`src/rtl/ext_pipe_unit.sv`:
```
// Pipelined immediate extender with a valid/ready handshake and a 2-entry skid buffer.
// Produces ZERO / SIGN / UPPER / SIGN_SHL2 extensions for the ALU-B mux and branch adder.
module ext_pipe_unit #(
    parameter int IN_W  = 16,
    parameter int OUT_W = 32,
    parameter int CNT_W = 16
) (
    input  logic             clk,
    input  logic             rst,
    input  logic             in_valid,
    output logic             in_ready,
    input  logic [IN_W-1:0]  imm,
    input  logic [1:0]       mode,
    output logic             out_valid,
    input  logic             out_ready,
    output logic [OUT_W-1:0] ext_out,
    output logic             ext_sign,
    output logic [CNT_W-1:0] xfer_cnt
);

    typedef enum logic [1:0] {
        MODE_ZERO      = 2'd0,
        MODE_SIGN      = 2'd1,
        MODE_UPPER     = 2'd2,
        MODE_SIGN_SHL2 = 2'd3
    } mode_t;

    logic [OUT_W-1:0] sext;
    logic [OUT_W-1:0] result;

    logic             m_valid;
    logic [OUT_W-1:0] m_data;
    logic             k_valid;
    logic [OUT_W-1:0] k_data;
    logic [CNT_W-1:0] cnt;

    logic             accept;
    logic             consume;

    always_comb begin
        sext   = {{(OUT_W-IN_W){imm[IN_W-1]}}, imm};
        result = {{(OUT_W-IN_W){1'b0}}, imm};
        case (mode_t'(mode))
            MODE_ZERO:      result = {{(OUT_W-IN_W){1'b0}}, imm};
            MODE_SIGN:      result = sext;
            MODE_UPPER:     result = {imm, {(OUT_W-IN_W){1'b0}}};
            MODE_SIGN_SHL2: result = {sext[OUT_W-3:0], 2'b00};
            default:        result = {{(OUT_W-IN_W){1'b0}}, imm};
        endcase
    end

    // in_ready depends only on the skid flop, so there is no out_ready -> in_ready path.
    assign in_ready  = !k_valid;
    assign accept    = in_valid && in_ready;
    assign consume   = m_valid && out_ready;

    assign out_valid = m_valid;
    assign ext_out   = m_data;
    assign ext_sign  = m_data[OUT_W-1];
    assign xfer_cnt  = cnt;

    // M feeds the output; K only fills when M is occupied and not draining.
    always_ff @(posedge clk or posedge rst) begin
        if (rst) begin
            m_valid <= 1'b0;
            m_data  <= '0;
            k_valid <= 1'b0;
            k_data  <= '0;
            cnt     <= '0;
        end else begin
            if (accept) begin
                cnt <= cnt + {{(CNT_W-1){1'b0}}, 1'b1};
            end

            if (accept) begin
                if ((!m_valid || consume) && !k_valid) begin
                    m_data  <= result;
                    m_valid <= 1'b1;
                end else begin
                    k_data  <= result;
                    k_valid <= 1'b1;
                end
            end else if (consume) begin
                if (k_valid) begin
                    m_data  <= k_data;
                    k_valid <= 1'b0;
                end else begin
                    m_valid <= 1'b0;
                end
            end
        end
    end

endmodule

```
`config.mk`:
```
export PLATFORM = ihp-sg13g2
export DESIGN_NAME = ext_pipe_unit
export DESIGN_NICKNAME = d
export VERILOG_FILES = /design/src/rtl/ext_pipe_unit.sv
export SDC_FILE = /design/constraint.sdc
export NUM_CORES = 1
export LEC_CHECK = 0
export BUFFER_PORTS_ARGS = -buffer_cell sg13g2_buf_2
export CAP_MARGIN = 20
export CORE_MARGIN = 17
export CORE_UTILIZATION = 45
export CTS_BUF_LIST = sg13g2_buf_8
export DETAILED_ROUTE_END_ITERATION = 8
export PLACE_DENSITY = 0.76
export SYNTH_ARGS = -nofsm -noshare
export SYNTH_HDL_FRONTEND = slang
export SYNTH_SLANG_ARGS = --single-unit
```
`constraint.sdc`:
```
create_clock -name clk -period 3.3 [get_ports clk]
set_clock_uncertainty 0.15 [all_clocks]
set_input_delay 0.165 -clock clk [delete_from_list [all_inputs] [get_ports clk]]
set_output_delay 0.165 -clock clk [all_outputs]
set_load 0.03 [all_outputs]
```
## After elaboration in Yosys (flattened, before gate mapping)

Cells that the tools add are included.

- Output and inout bits: 51
- Bits of input ports: 22
- Bits in registers: 82
- Logic and storage cells: 38

- Reductions and logical operators: 13
- Muxes and demuxes: 12
- Bitwise gates (word level): 1
- Equality and inequality tests: 6
- $add $sub $neg: 1

Operators with widths:

| cell | number |
|---|---|
| $mux 32 | 4 |
| $pmux 32 s4 | 1 |
| $add 16x1->16 const B | 1 |
| $mux 1 | 7 |
| $reduce_and 3->1 | 2 |
| $eq 2x2->1 const B | 2 |
| $ne 2x1->1 const B | 2 |
| $reduce_and 2->1 | 2 |
| $reduce_bool 2->1 | 2 |
| $logic_and 1x1->1 | 3 |
| $eq 2x1->1 const B | 1 |
| $logic_not 1->1 | 2 |
| $logic_not 2->1 | 1 |
| $ne 2x2->1 const B | 1 |
| $logic_or 1x1->1 | 1 |
| $not 1->1 | 1 |

## Depth between registers and ports, before layout

Gate-level depths: netlist of the first run.

- Word-level depth: 5
- Depth in mapped cells: 7
- Mapped depth without buffers: 4

## Least setup slack after synthesis of the first run

OpenSTA, ideal clock, no wires.

- Kind: register to register
- From: register cnt[1], in the netlist xfer_cnt[1]
- To: register cnt[9], in the netlist xfer_cnt[9]
- Library setup time: 0.127 ns
- Arrival: 1.016 ns
- Path slack: 2.007 ns
- Data required time: 3.023 ns
- Stages on the path, launching flop included: 5
- Path buffers: 0
- Clock period less this slack: 1.293 ns
- Cell sequence: dfrbpq_1 -> nand2_1 -> nor4_2 -> nand4_1 -> xnor2_1

- Word-level cells in the longest chain between the ends: 1

Ends and longest elaborated chain:

| element | RTL line | text |
|---|---|---|
| start, declared | 35 | `logic [CNT_W-1:0] cnt;` |
| start signal, assigned | 72 | `cnt <= cnt + {{(CNT_W-1){1'b0}}, 1'b1};` |
| $add 16x1->16 | 72 |  |

Every way passes these cells.
A chain may end at the register's enable or synchronous reset.

## Worst setup path in the final report of the first run

- From: input in_valid
- To: register m_data[10], in the netlist ext_out[10]

- Word-level cells in the longest chain between the ends: 3
- Elaborated cells on any way between the ends: 6
- Those cells by class: eq/ne: 1; mux: 1; reduce/logical: 4

Ends and longest elaborated chain:

| element | RTL line | text |
|---|---|---|
| start, declared | 10 | `input logic in_valid,` |
| $logic_and 1x1->1 (*) | 54 | `assign accept = in_valid && in_ready;` |
| $ne 2x1->1 (no source line) / $reduce_bool 2->1 (equally long branches) | n/a |  |
| $reduce_and 3->1 (no source line) | n/a |  |
| end signal, assigned | 77 | `m_data <= result;` |
| end signal, assigned | 85 | `m_data <= k_data;` |
| end, declared | 32 | `logic [OUT_W-1:0] m_data;` |

Mark *: on every way between the ends. The rest lies on a longest branch, timed or not.

==> reports/qor.txt, run 1 <==
Compound-Gate Fraction of Synth Area: 13.7%
Number of global-route vias before repair: 3070
RSZ-0062 raised after global routing: no
Most common cell after layout, fill and taps aside: dfrbpq_1
Clock Tree Root: buf_8
Global-route wire length before repair: 20.5 mm
Post-synthesis mux area share: 8.29%
Global Route Usage Sum: 7.38%
XOR/XNOR share of the synthesized area: 3.42%
Most used cell, CP: buf_1
Clock Sink Count: 82
# Taps: 0
Post-Syn Area: 6790 µm²
Via count: 2959
Internal reg-to-reg setup slack: 1.56 ns
CP Cell Sequence: dlygate4sd3_1 > buf_2 > nor2b_1 > o21ai_1 > buf_1 > buf_1 > mux2_1
CP Class: input port to flop
Num rows: 31
Crit path time final: 1.91 ns
Max Cap Viol: 0
VDD IR max: 7.92 mV
Combinational family with the most area after synthesis: compound AO/OA/AOI/OAI gates
Clock buffer depth: 2
Mean Syn Cell Area: 18.9 µm²
FILL cells: 777
Area Growth Syn to Fin: 18.9%
Arr. time, crit path: 1.87 ns
Max-slew violation count: 0
# nets final: 492
Worst-Margin Slew: 0.470 ns
Clock slew at reported path FFs: 0.03 ns
Crit path max fanout: 8
Initial core utilization: 47.3%
Htree depth: 4
DR iter-0 viols: 204
Hold Crit Class: input port to flop
ANT cells: 0
Gr ovfl total: 0
Placer Congestion: 0.560
Static Leak: 441 nW
Final hold vios: 0
Worst Setup SP: in_valid
DP Wirelength: 10.1 mm
Average wire per standard cell: 26.8 µm
Pin count of the biggest net entering global routing: 17
#FFs+latches synth: 82
Final wirelength: 12.9 mm
Syn Nets: 382
DRC Markers: 0
Pwr per Cell Area: 473 nW/µm²
Post-DR vias/cell: 6.14
Number of I/O pins: 73
Worst-skew pair later-pin latency: 0.23 ns
DRT Pass-1 Iters: 4
Yosys cell types: 24
Register area share after synthesis: 59.2%
Critical-path top delay cell: o21ai_1
Slowest Stage Delay on Critical Path: 0.39 ns
RR Endpoint: ext_out[10]
Critical Path Source Type: input port
Setup WS pre-CTS: 1.52 ns
Reg2reg start: out_valid
CTS tree: built
Final setup fails: 0
Most frequent cells in the layout: dfrbpq_1, buf_2, a21oi_1, nand2_1, buf_1
Core Area: 14300 µm²
Simple-gate portion of the synthesized area: 12.1%
Crit share post-route: 58.0%
YS warnings: 1
DRT antenna net count: 0
Initial antenna violation count: 0
Die X: 157 µm
Post-cts resize count: 0
Worst endpoint required time: 3.26 ns
Max-fanout violation count: 1
Worst setup margin: 1.39 ns
Post-Route Setup TNS: 0 ns
Status: finished with violations
R2R depth: 5
Number of port buffers: 72
Failing checks: fanout limit
Max Fclk: 0.522 GHz
Die Span Y: 157 µm
Cts bufs inserted: 17
Layout cell share with drive strength beyond 1: 18.9%
Die area: 24600 µm²
Mapped Cells: 360
Crit end category: flop
Critical Path End: ext_out[10]
Max-slew headroom: 81.2%
power by group:
| group | switching (W) | internal [W] |
|---|---|---|
| registers | 0.000159 | 0.00194 |
| logic | 0.000605 | 0.000454 |
| clock network | 0.000269 | 0.000388 |
| total | 0.00103 | 0.00278 |
cell families (layout without fill, tap and decap cells):
family / count (synthesis) / after routing
simple gates: 102 / 102
compound gates: 99 / 99
flops: 82 / 82
mux: 31 / 31
buf+inv: 30 / 152
xor+xnor: 16 / 16
flip-flops by register name (all words and copies together) (netlist names):
| signal | count |
|---|---|
| ext_out | 32 |
| xfer_cnt | 16 |
| k_valid | 1 |
| k_data | 32 |
| out_valid | 1 |
cells in the mapped netlist, drive strengths merged:
master	n	area (µm²)
a21oi	46	417
and3	1	12.7
nor2b	2	18.1
nand3	6	54.4
nand4	2	21.8
and4	2	29.0
nor3	1	9.07
a21o	1	12.7
buf	26	200
nand2	44	319
nand2b	4	41.7
xnor2	14	203
xor2	2	29.0
a22oi	16	174
dfrbpq	82	4020
nor4	1	21.8
o21ai	36	327
nor2	32	232
mux2	31	562
or2	2	18.1
and2	5	45.4
inv	4	21.8
worst max-delay path, delay by kind of cell:
family	cells	cell delay, ns
AOI/OAI and AO/OA	1	0.39
buffers and inverters	4	1.02
muxes	1	0.21
and+or+nand+nor	1	0.08
what timing repair did:
item | CTS | global route
setup buffers | 0 | 0
hold endpoints to repair | 2 | 0
hold buffers | 3 | 0
layout make-up:
cell class,count,area (µm²),share of cell area (%)
inverter,4,21.8,0.270
timing repair buffer,117,1010,12.5
clock buffer,17,401,4.97
sequential,82,4020,49.8
clock inverter,14,76.2,0.944
multi-input combinational,248,2550,31.6
metrics by stage:
stage / hold slack [ns] / instances / total power [W] / cell area, µm² / utilization, %
floorplan: 0.0979 / 360 / 0.00282 / 6790 / -
global placement: 0.120 / 448 / 0.00313 / 7550 / 52.6
detailed placement: 0.127 / 448 / 0.00317 / 7550 / 52.6
CTS: 0.0309 / 482 / 0.00384 / 8070 / 56.3
global route: 0.0519 / 482 / 0.00400 / 8070 / 56.3
finish: 0.0284 / 482 / 0.00382 / 8070 / 56.3
how the worst min path moves through the flow:
stage	slack [ns]	depth (start not counted)	end	start
floorplan	0.1	1	k_valid	out_ready
global placement	0.12	1	xfer_cnt[15]	xfer_cnt[15]
detailed placement	0.13	2	k_data[1]	k_data[1]
CTS	0.03	3	k_data[0]	imm[0]
global route	0.05	3	k_data[0]	imm[0]
finish	0.03	3	k_data[0]	imm[0]
routing by layer:
metal | vias up | track usage, % | wire length (µm)
Metal1 | 1540 | - | -
Metal2 | 1351 | 17.7 | 6370
Metal3 | 68 | 12.4 | 6180
Metal4 | 0 | 0.0369 | 356
Metal5 | - | 0 | 0
(Power assumes the default switching activity.)
==> run 2: changes to the inputs <==
--- a/config.mk
+++ b/config.mk
@@ -11,7 +11,7 @@
 export CORE_UTILIZATION = 45
 export CTS_BUF_LIST = sg13g2_buf_8
 export DETAILED_ROUTE_END_ITERATION = 8
-export PLACE_DENSITY = 0.76
+export PLACE_DENSITY = 0.79
 export SYNTH_ARGS = -nofsm -noshare
 export SYNTH_HDL_FRONTEND = slang
 export SYNTH_SLANG_ARGS = --single-unit
==> constraint.sdc (replaced) <==
create_clock -name clk -period 1.6 [get_ports clk]
set_clock_uncertainty 0.15 [all_clocks]
set_input_delay 0.08 -clock clk [delete_from_list [all_inputs] [get_ports clk]]
set_output_delay 0.08 -clock clk [all_outputs]
set_load 0.03 [all_outputs]
==> run 2 against run 1 <==
  * The run still ends with fanout limit unresolved
  * Global-route usage rose by 0.54 points
  * Via count rose by 5.8%
  * Sequential power rose by 110%
  * Clock power rose by 100%
  * Critical path depth rose by 1
  * Critical endpoint is now ext_out[8]
  * Highest routed layer is now Metal5
==> reports/qor.txt, run 2 (same netlist as run 1, synthesis figures left out) <==
Status: finished with violations (unchanged)
Failing checks: fanout limit (unchanged)
Final setup fails: 0 (unchanged)
Most used cell, CP: buf_1 (unchanged)
Area Growth Syn to Fin: 25.2% (was 18.9%)
DP Wirelength: 10.1 mm (about the same)
DR iter-0 viols: 191 (was 204)
Final wirelength: 13.8 mm (was 12.9 mm)
Post-DR vias/cell: 6.13 (was 6.14)
Die Span Y: 157 µm (unchanged)
Worst setup margin: 0.138 ns (was 1.39 ns)
DRC Markers: 0 (unchanged)
Max-slew headroom: 86.0% (was 81.2%)
CTS tree: built (unchanged)
Arr. time, crit path: 1.43 ns (was 1.87 ns)
Hold Crit Class: input port to flop (unchanged)
Worst-skew pair later-pin latency: 0.23 ns (about the same)
Global-route wire length before repair: 21.7 mm (was 20.5 mm)
Final hold vios: 0 (unchanged)
Largest delay contributor family on the critical path: buffers and inverters (unchanged)
Placer Congestion: 0.550 (was 0.560)
Post-route cell area: 8500 µm² (was 8070 µm²)
Worst-Margin Slew: 0.350 ns (was 0.470 ns)
Most frequent cells in the layout: dfrbpq_1, buf_2, a21oi_1, nand2_1, buf_1 (unchanged)
Critical-path top delay cell: dlygate4sd3_1 (was o21ai_1)
Layout cell share with drive strength beyond 1: 18.8% (was 18.9%)
Area post-placement: 7600 µm² (was 7550 µm²)
Max Fclk: 0.684 GHz
Initial antenna violation count: 0 (unchanged)
Crit path time final: 1.46 ns
CP Class: input port to flop (unchanged)
FILL cells: 737 (was 777)
FF/Latch Area: 4020 µm² (unchanged)
RSZ-0062 raised after global routing: no (unchanged)
Clock slew at reported path FFs: 0.03 ns (about the same)
CP Cell Sequence: dlygate4sd3_1 > buf_2 > nor2b_1 > buf_1 > buf_1 > nor2_1 > a21oi_1 > mux2_1 (was dlygate4sd3_1 > buf_2 > nor2b_1 > o21ai_1 > buf_1 > buf_1 > mux2_1)
Average wire per standard cell: 27.0 µm (was 26.8 µm)
Pin count of the biggest net entering global routing: 17 (unchanged)
Die area: 24600 µm² (unchanged)
Post-Route Setup TNS: 0 ns (unchanged)
Crit path max fanout: 8 (unchanged)
Die X: 157 µm (unchanged)
DRT antenna net count: 0 (unchanged)
CP Buf/Inv Count: 4 (unchanged)
Slowest Stage Delay on Critical Path: 0.36 ns (was 0.39 ns)
Metal4 routed WL: 481 µm (was 356 µm)
Top Metal Used: Metal5 (was Metal4)
Number of I/O pins: 73 (unchanged)
Postcts setup bufs: 0 (unchanged)
Multi-input gate area: 2550 µm² (unchanged)
Initial core utilization: 47.3% (unchanged)
Crit end category: flop (unchanged)
# Taps: 0 (unchanged)
Max Cap Viol: 0 (unchanged)
Num rows: 31 (unchanged)
DRT Pass-1 Iters: 4 (unchanged)
Global Route Usage Sum: 7.92% (was 7.38%)
Most common cell after layout, fill and taps aside: dfrbpq_1 (unchanged)
Clock buffer depth: 2 (unchanged)
Clock Sink Count: 82 (unchanged)
Htree depth: 4 (unchanged)
Clock Tree Root: buf_8 (unchanged)
Pwr per Cell Area: 935 nW/µm² (was 473 nW/µm²)
Number of global-route vias before repair: 3209 (was 3070)
# nets final: 521 (was 492)
VDD IR max: 7.53 mV (was 7.92 mV)
Cts bufs inserted: 17 (unchanged)
Critical Path Source Type: input port (unchanged)
Metal3 routed WL: 6.21 mm (was 6.18 mm)
Setup WS pre-CTS: 0.259 ns (was 1.52 ns)
ANT cells: 0 (unchanged)
Gr ovfl total: 0 (unchanged)
Max-slew violation count: 0 (unchanged)
Wl on Metal2: 7.08 mm (was 6.37 mm)
Worst endpoint required time: 1.57 ns (was 3.26 ns)
Max-fanout violation count: 1 (unchanged)
Via count: 3130 (was 2959)
Core Area: 14300 µm² (unchanged)
Crit share post-route: 91.4%
Number of port buffers: 72 (unchanged)
Static Leak: 426 nW (was 441 nW)
run 2: cell count changes in the layout (fill, tap and decap cells not counted), sizes merged:
cell         before  now
dlygate4sd3       3   26
buf             131  137
run 2: worst register-to-register path, stage delays in order, from the launching register on:
cell and delay, ns:
dfrbpq_1 0.22, nand2_1 0.12, nor4_2 0.35, buf_1 0.17, nand3_1 0.11, xnor2_1 0.11
run 2: stage by stage:
stage / hold slack (ns) / total power (W) / cells / utilization, %
2_1_floorplan: 0.0129 / 0.00581 / 360 / -
3_3_place_gp: 0.104 / 0.00649 / 454 / 53.0
3_5_place_dp: 0.106 / 0.00657 / 454 / 53.0
4_1_cts: 0.0318 / 0.00799 / 511 / 59.3
5_1_grt: 0.0610 / 0.00835 / 511 / 59.3
6_report: 0.0307 / 0.00795 / 511 / 59.3
run 2: layer usage:
metal   GRT usage, %  up-vias
Metal2          19.6     1435
Metal1             -     1596
Metal5             0        -
Metal4         0.166        2
Metal3          12.7       97
run 2: path summary, 6_finish.rpt:
kind                             startpoint      endpoint  slack [ns]  cells after the start
max in group asynchronous               rst   ext_out[11]        0.44                      5
worst max-delay path               in_valid    ext_out[8]        0.14                      8
worst max register to register  xfer_cnt[1]  xfer_cnt[15]        0.26                      5
worst min-delay path                mode[0]    k_data[31]        0.03                      3
worst min register to register   k_data[23]    k_data[23]        0.13                      2
min in group asynchronous               rst   xfer_cnt[6]        0.32                      3
run 2: where the power goes:
group,internal [W],total (W),switching [W]
clock,0.000799,0.00134,0.000545
sequential,0.00400,0.00432,0.000316
combinational,0.000985,0.00229,0.00130
run 2: cell type report:
cell class                 instances  area share, %
multi-input combinational        248           30.0
clock inverter                    14          0.896
sequential                        82           47.3
timing repair buffer             146           16.9
clock buffer                      17           4.72
inverter                           4          0.277
run 2: repair_timing:
action | in CTS | in global routing
hold endpoints to repair | 34 | 0
gates resized for setup | 0 | 0
hold buffers | 26 | 0
==> run 3: changes to the inputs <==
--- a/config.mk
+++ b/config.mk
@@ -10,7 +10,9 @@
 export CORE_MARGIN = 17
 export CORE_UTILIZATION = 45
 export CTS_BUF_LIST = sg13g2_buf_8
+export CTS_CLUSTER_DIAMETER = 50
 export DETAILED_ROUTE_END_ITERATION = 8
+export HOLD_SLACK_MARGIN = 0.1
 export PLACE_DENSITY = 0.79
 export SYNTH_ARGS = -nofsm -noshare
 export SYNTH_HDL_FRONTEND = slang
==> run 3 against run 2 <==
  * The flow still finishes with violations (fanout limit)
  * First-iteration DRC count is 0.52% higher
  * Total power hardly changed
  * Register-to-register slack hardly changed
  * Utilization is 0.37 points higher
  * Global-route usage hardly changed
  * Maximum frequency is 6.2% lower
  * Critical path depth is 1 lower
  * Critical endpoint is now k_data[5]
==> reports/qor.txt, run 3 (same netlist as run 1, synthesis figures left out) <==
Min Hold Slack: 0.132 ns (was 0.0307 ns)
Metal2 Usage GRT: 19.7% (was 19.6%)
Crit share post-route: 97.4% (was 91.4%)
Die Span Y: 157 µm (unchanged)
Multi-input gate area: 2550 µm² (unchanged)
Num rows: 31 (unchanged)
Critical Path Source Type: input port (unchanged)
Hold Path Cell Cnt: 2 (was 3)
Number of I/O pins: 73 (unchanged)
DR iter-0 viols: 192 (was 191)
Sw power: 0.00216 W (about the same)
Worst Setup SP: mode[1] (was in_valid)
P_int: 0.00579 W (about the same)
Max Cap Viol: 0 (unchanged)
GRT Metal4 Usage: 0.166% (unchanged)
DRT Pass-1 Iters: 4 (unchanged)
Max Fclk: 0.641 GHz (was 0.684 GHz)
Htree depth: 4 (unchanged)
FILL cells: 732 (was 737)
Sequential power share: 54.3% (about the same)
Hold Crit Class: flop to flop (was input port to flop)
Die area: 24600 µm² (unchanged)
Most frequent cells in the layout: dfrbpq_1, buf_2, a21oi_1, nand2_1, buf_1 (unchanged)
Placer Congestion: 0.550 (unchanged)
Post-DR vias/cell: 6.08 (was 6.13)
Reg2reg start: xfer_cnt[1] (unchanged)
Worst endpoint required time: 1.55 ns (was 1.57 ns)
RSZ-0062 raised after global routing: no (unchanged)
Average wire per standard cell: 26.8 µm (was 27.0 µm)
Global Route Usage Sum: 7.94% (was 7.92%)
Internal reg-to-reg setup slack: 0.26 ns (about the same)
Final wirelength: 13.8 mm (about the same)
Clock slew at reported path FFs: 0.03 ns (about the same)
Metal4 routed WL: 400 µm (was 481 µm)
Gr ovfl total: 0 (unchanged)
Die X: 157 µm (unchanged)
Combinational share of power: 28.8% (about the same)
Core Area: 14300 µm² (unchanged)
VDD IR max: 7.52 mV (was 7.53 mV)
Via count: 3124 (was 3130)
Max-slew headroom: 86.1% (was 86.0%)
# nets final: 524 (was 521)
DRT antenna net count: 0 (unchanged)
Min-Delay Endpoint: k_data[23] (was k_data[31])
CTS tree: built (unchanged)
DP Wirelength: 10.1 mm (unchanged)
Metal3 Resource Use GR: 12.7% (about the same)
Final setup fails: 0 (unchanged)
Number of global-route vias before repair: 3215 (was 3209)
Clk pwr share: 16.9% (about the same)
CP Class: input port to flop (unchanged)
Initial core utilization: 47.3% (unchanged)
Max-fanout violation count: 1 (unchanged)
Global-route wire length before repair: 21.7 mm (about the same)
Global route hottest layer: Metal2 (unchanged)
DRC Markers: 0 (unchanged)
Sw frac: 27.2% (about the same)
Area Growth Syn to Fin: 26.0% (was 25.2%)
Pin count of the biggest net entering global routing: 17 (unchanged)
Crit path time final: 1.56 ns (was 1.46 ns)
Status: finished with violations (unchanged)
Worst-Margin Slew: 0.349 ns (was 0.350 ns)
Max-slew violation count: 0 (unchanged)
R2R depth: 5 (unchanged)
Pwr per Cell Area: 930 nW/µm² (was 935 nW/µm²)
Hold_sp: k_data[23] (was mode[0])
Design Power: 0.00795 W (about the same)
Clock Sink Count: 82 (unchanged)
Most common cell after layout, fill and taps aside: dfrbpq_1 (unchanged)
Wl on Metal2: 7.14 mm (was 7.08 mm)
Metal3 routed WL: 6.21 mm (about the same)
Layout cell share with drive strength beyond 1: 19.1% (was 18.8%)
ANT cells: 0 (unchanged)
RR Endpoint: xfer_cnt[15] (unchanged)
Final hold vios: 0 (unchanged)
Initial antenna violation count: 0 (unchanged)
FF/Latch Area: 4020 µm² (unchanged)
# Taps: 0 (unchanged)
Crit path max fanout: 8 (unchanged)
Crit end category: flop (unchanged)
Arr. time, crit path: 1.51 ns (was 1.43 ns)
Clock Tree Root: buf_8 (unchanged)
Worst-skew pair later-pin latency: 0.23 ns (about the same)
Static Leak: 424 nW (was 426 nW)
Post-Route Setup TNS: 0 ns (unchanged)
Number of port buffers: 72 (unchanged)
Clock buffer depth: 2 (unchanged)
Cts bufs inserted: 17 (unchanged)
Failing checks: fanout limit (unchanged)
run 3: metrics by stage:
stage	utilization, %	setup slack (ns)	area [µm²]	instances
after floorplan	-	0.307	6790	360
after global placement	53.0	0.317	7600	454
after detailed placement	53.0	0.259	7600	454
after CTS	59.6	0.0746	8550	514
after global routing	59.6	0.0116	8550	514
final	59.6	0.0409	8550	514
run 3: timing repair:
action,in CTS,in global routing
setup buffers,0,0
hold buffers,29,0
endpoints found under the hold margin,60,0
setup endpoints to repair,0,3
resized for setup,0,2
run 3: worst max-delay path by stage:
stage / to / slack (ns) / depth (start not counted)
after floorplan: xfer_cnt[9] / 0.31 / 4
after global routing: k_data[5] / 0.01 / 7
final: k_data[5] / 0.04 / 7
after global placement: xfer_cnt[15] / 0.32 / 5
after CTS: k_data[11] / 0.07 / 7
after detailed placement: xfer_cnt[15] / 0.26 / 5
run 3: final cells by class:
| type | count | share of cell area, % |
|---|---|---|
| Multi-Input combinational cell | 248 | 29.8 |
| Timing Repair Buffer | 149 | 17.4 |
| Sequential cell | 82 | 47.0 |
| Clock buffer | 17 | 4.69 |
| Inverter | 4 | 0.276 |
| Clock inverter | 14 | 0.891 |
run 3: power by group through the flow:
| stage | logic [W] | clock network [W] | registers, W |
|---|---|---|---|
| 2_1_floorplan | 0.00111 | 0 | 0.00469 |
| 3_3_place_gp | 0.00217 | 0 | 0.00432 |
| 3_5_place_dp | 0.00223 | 0 | 0.00435 |
| 4_1_cts | 0.00230 | 0.00136 | 0.00433 |
| 5_1_grt | 0.00250 | 0.00146 | 0.00440 |
| 6_report | 0.00229 | 0.00135 | 0.00432 |
run 3: per-layer routing:
| metal | part of all wire (%) | up-vias |
|---|---|---|
| Metal3 | 45 | 83 |
| Metal2 | 52 | 1431 |
| Metal4 | 2.9 | 6 |
| Metal1 | - | 1604 |
| Metal5 | 0.10 | - |
run 3: critical path, cell delays in order:
cell and delay (ns):
dlygate4sd3_1 0.35, buf_2 0.10, and2_1 0.19, buf_2 0.17, a22oi_1 0.11, dlygate4sd3_1 0.42
o21ai_1 0.09
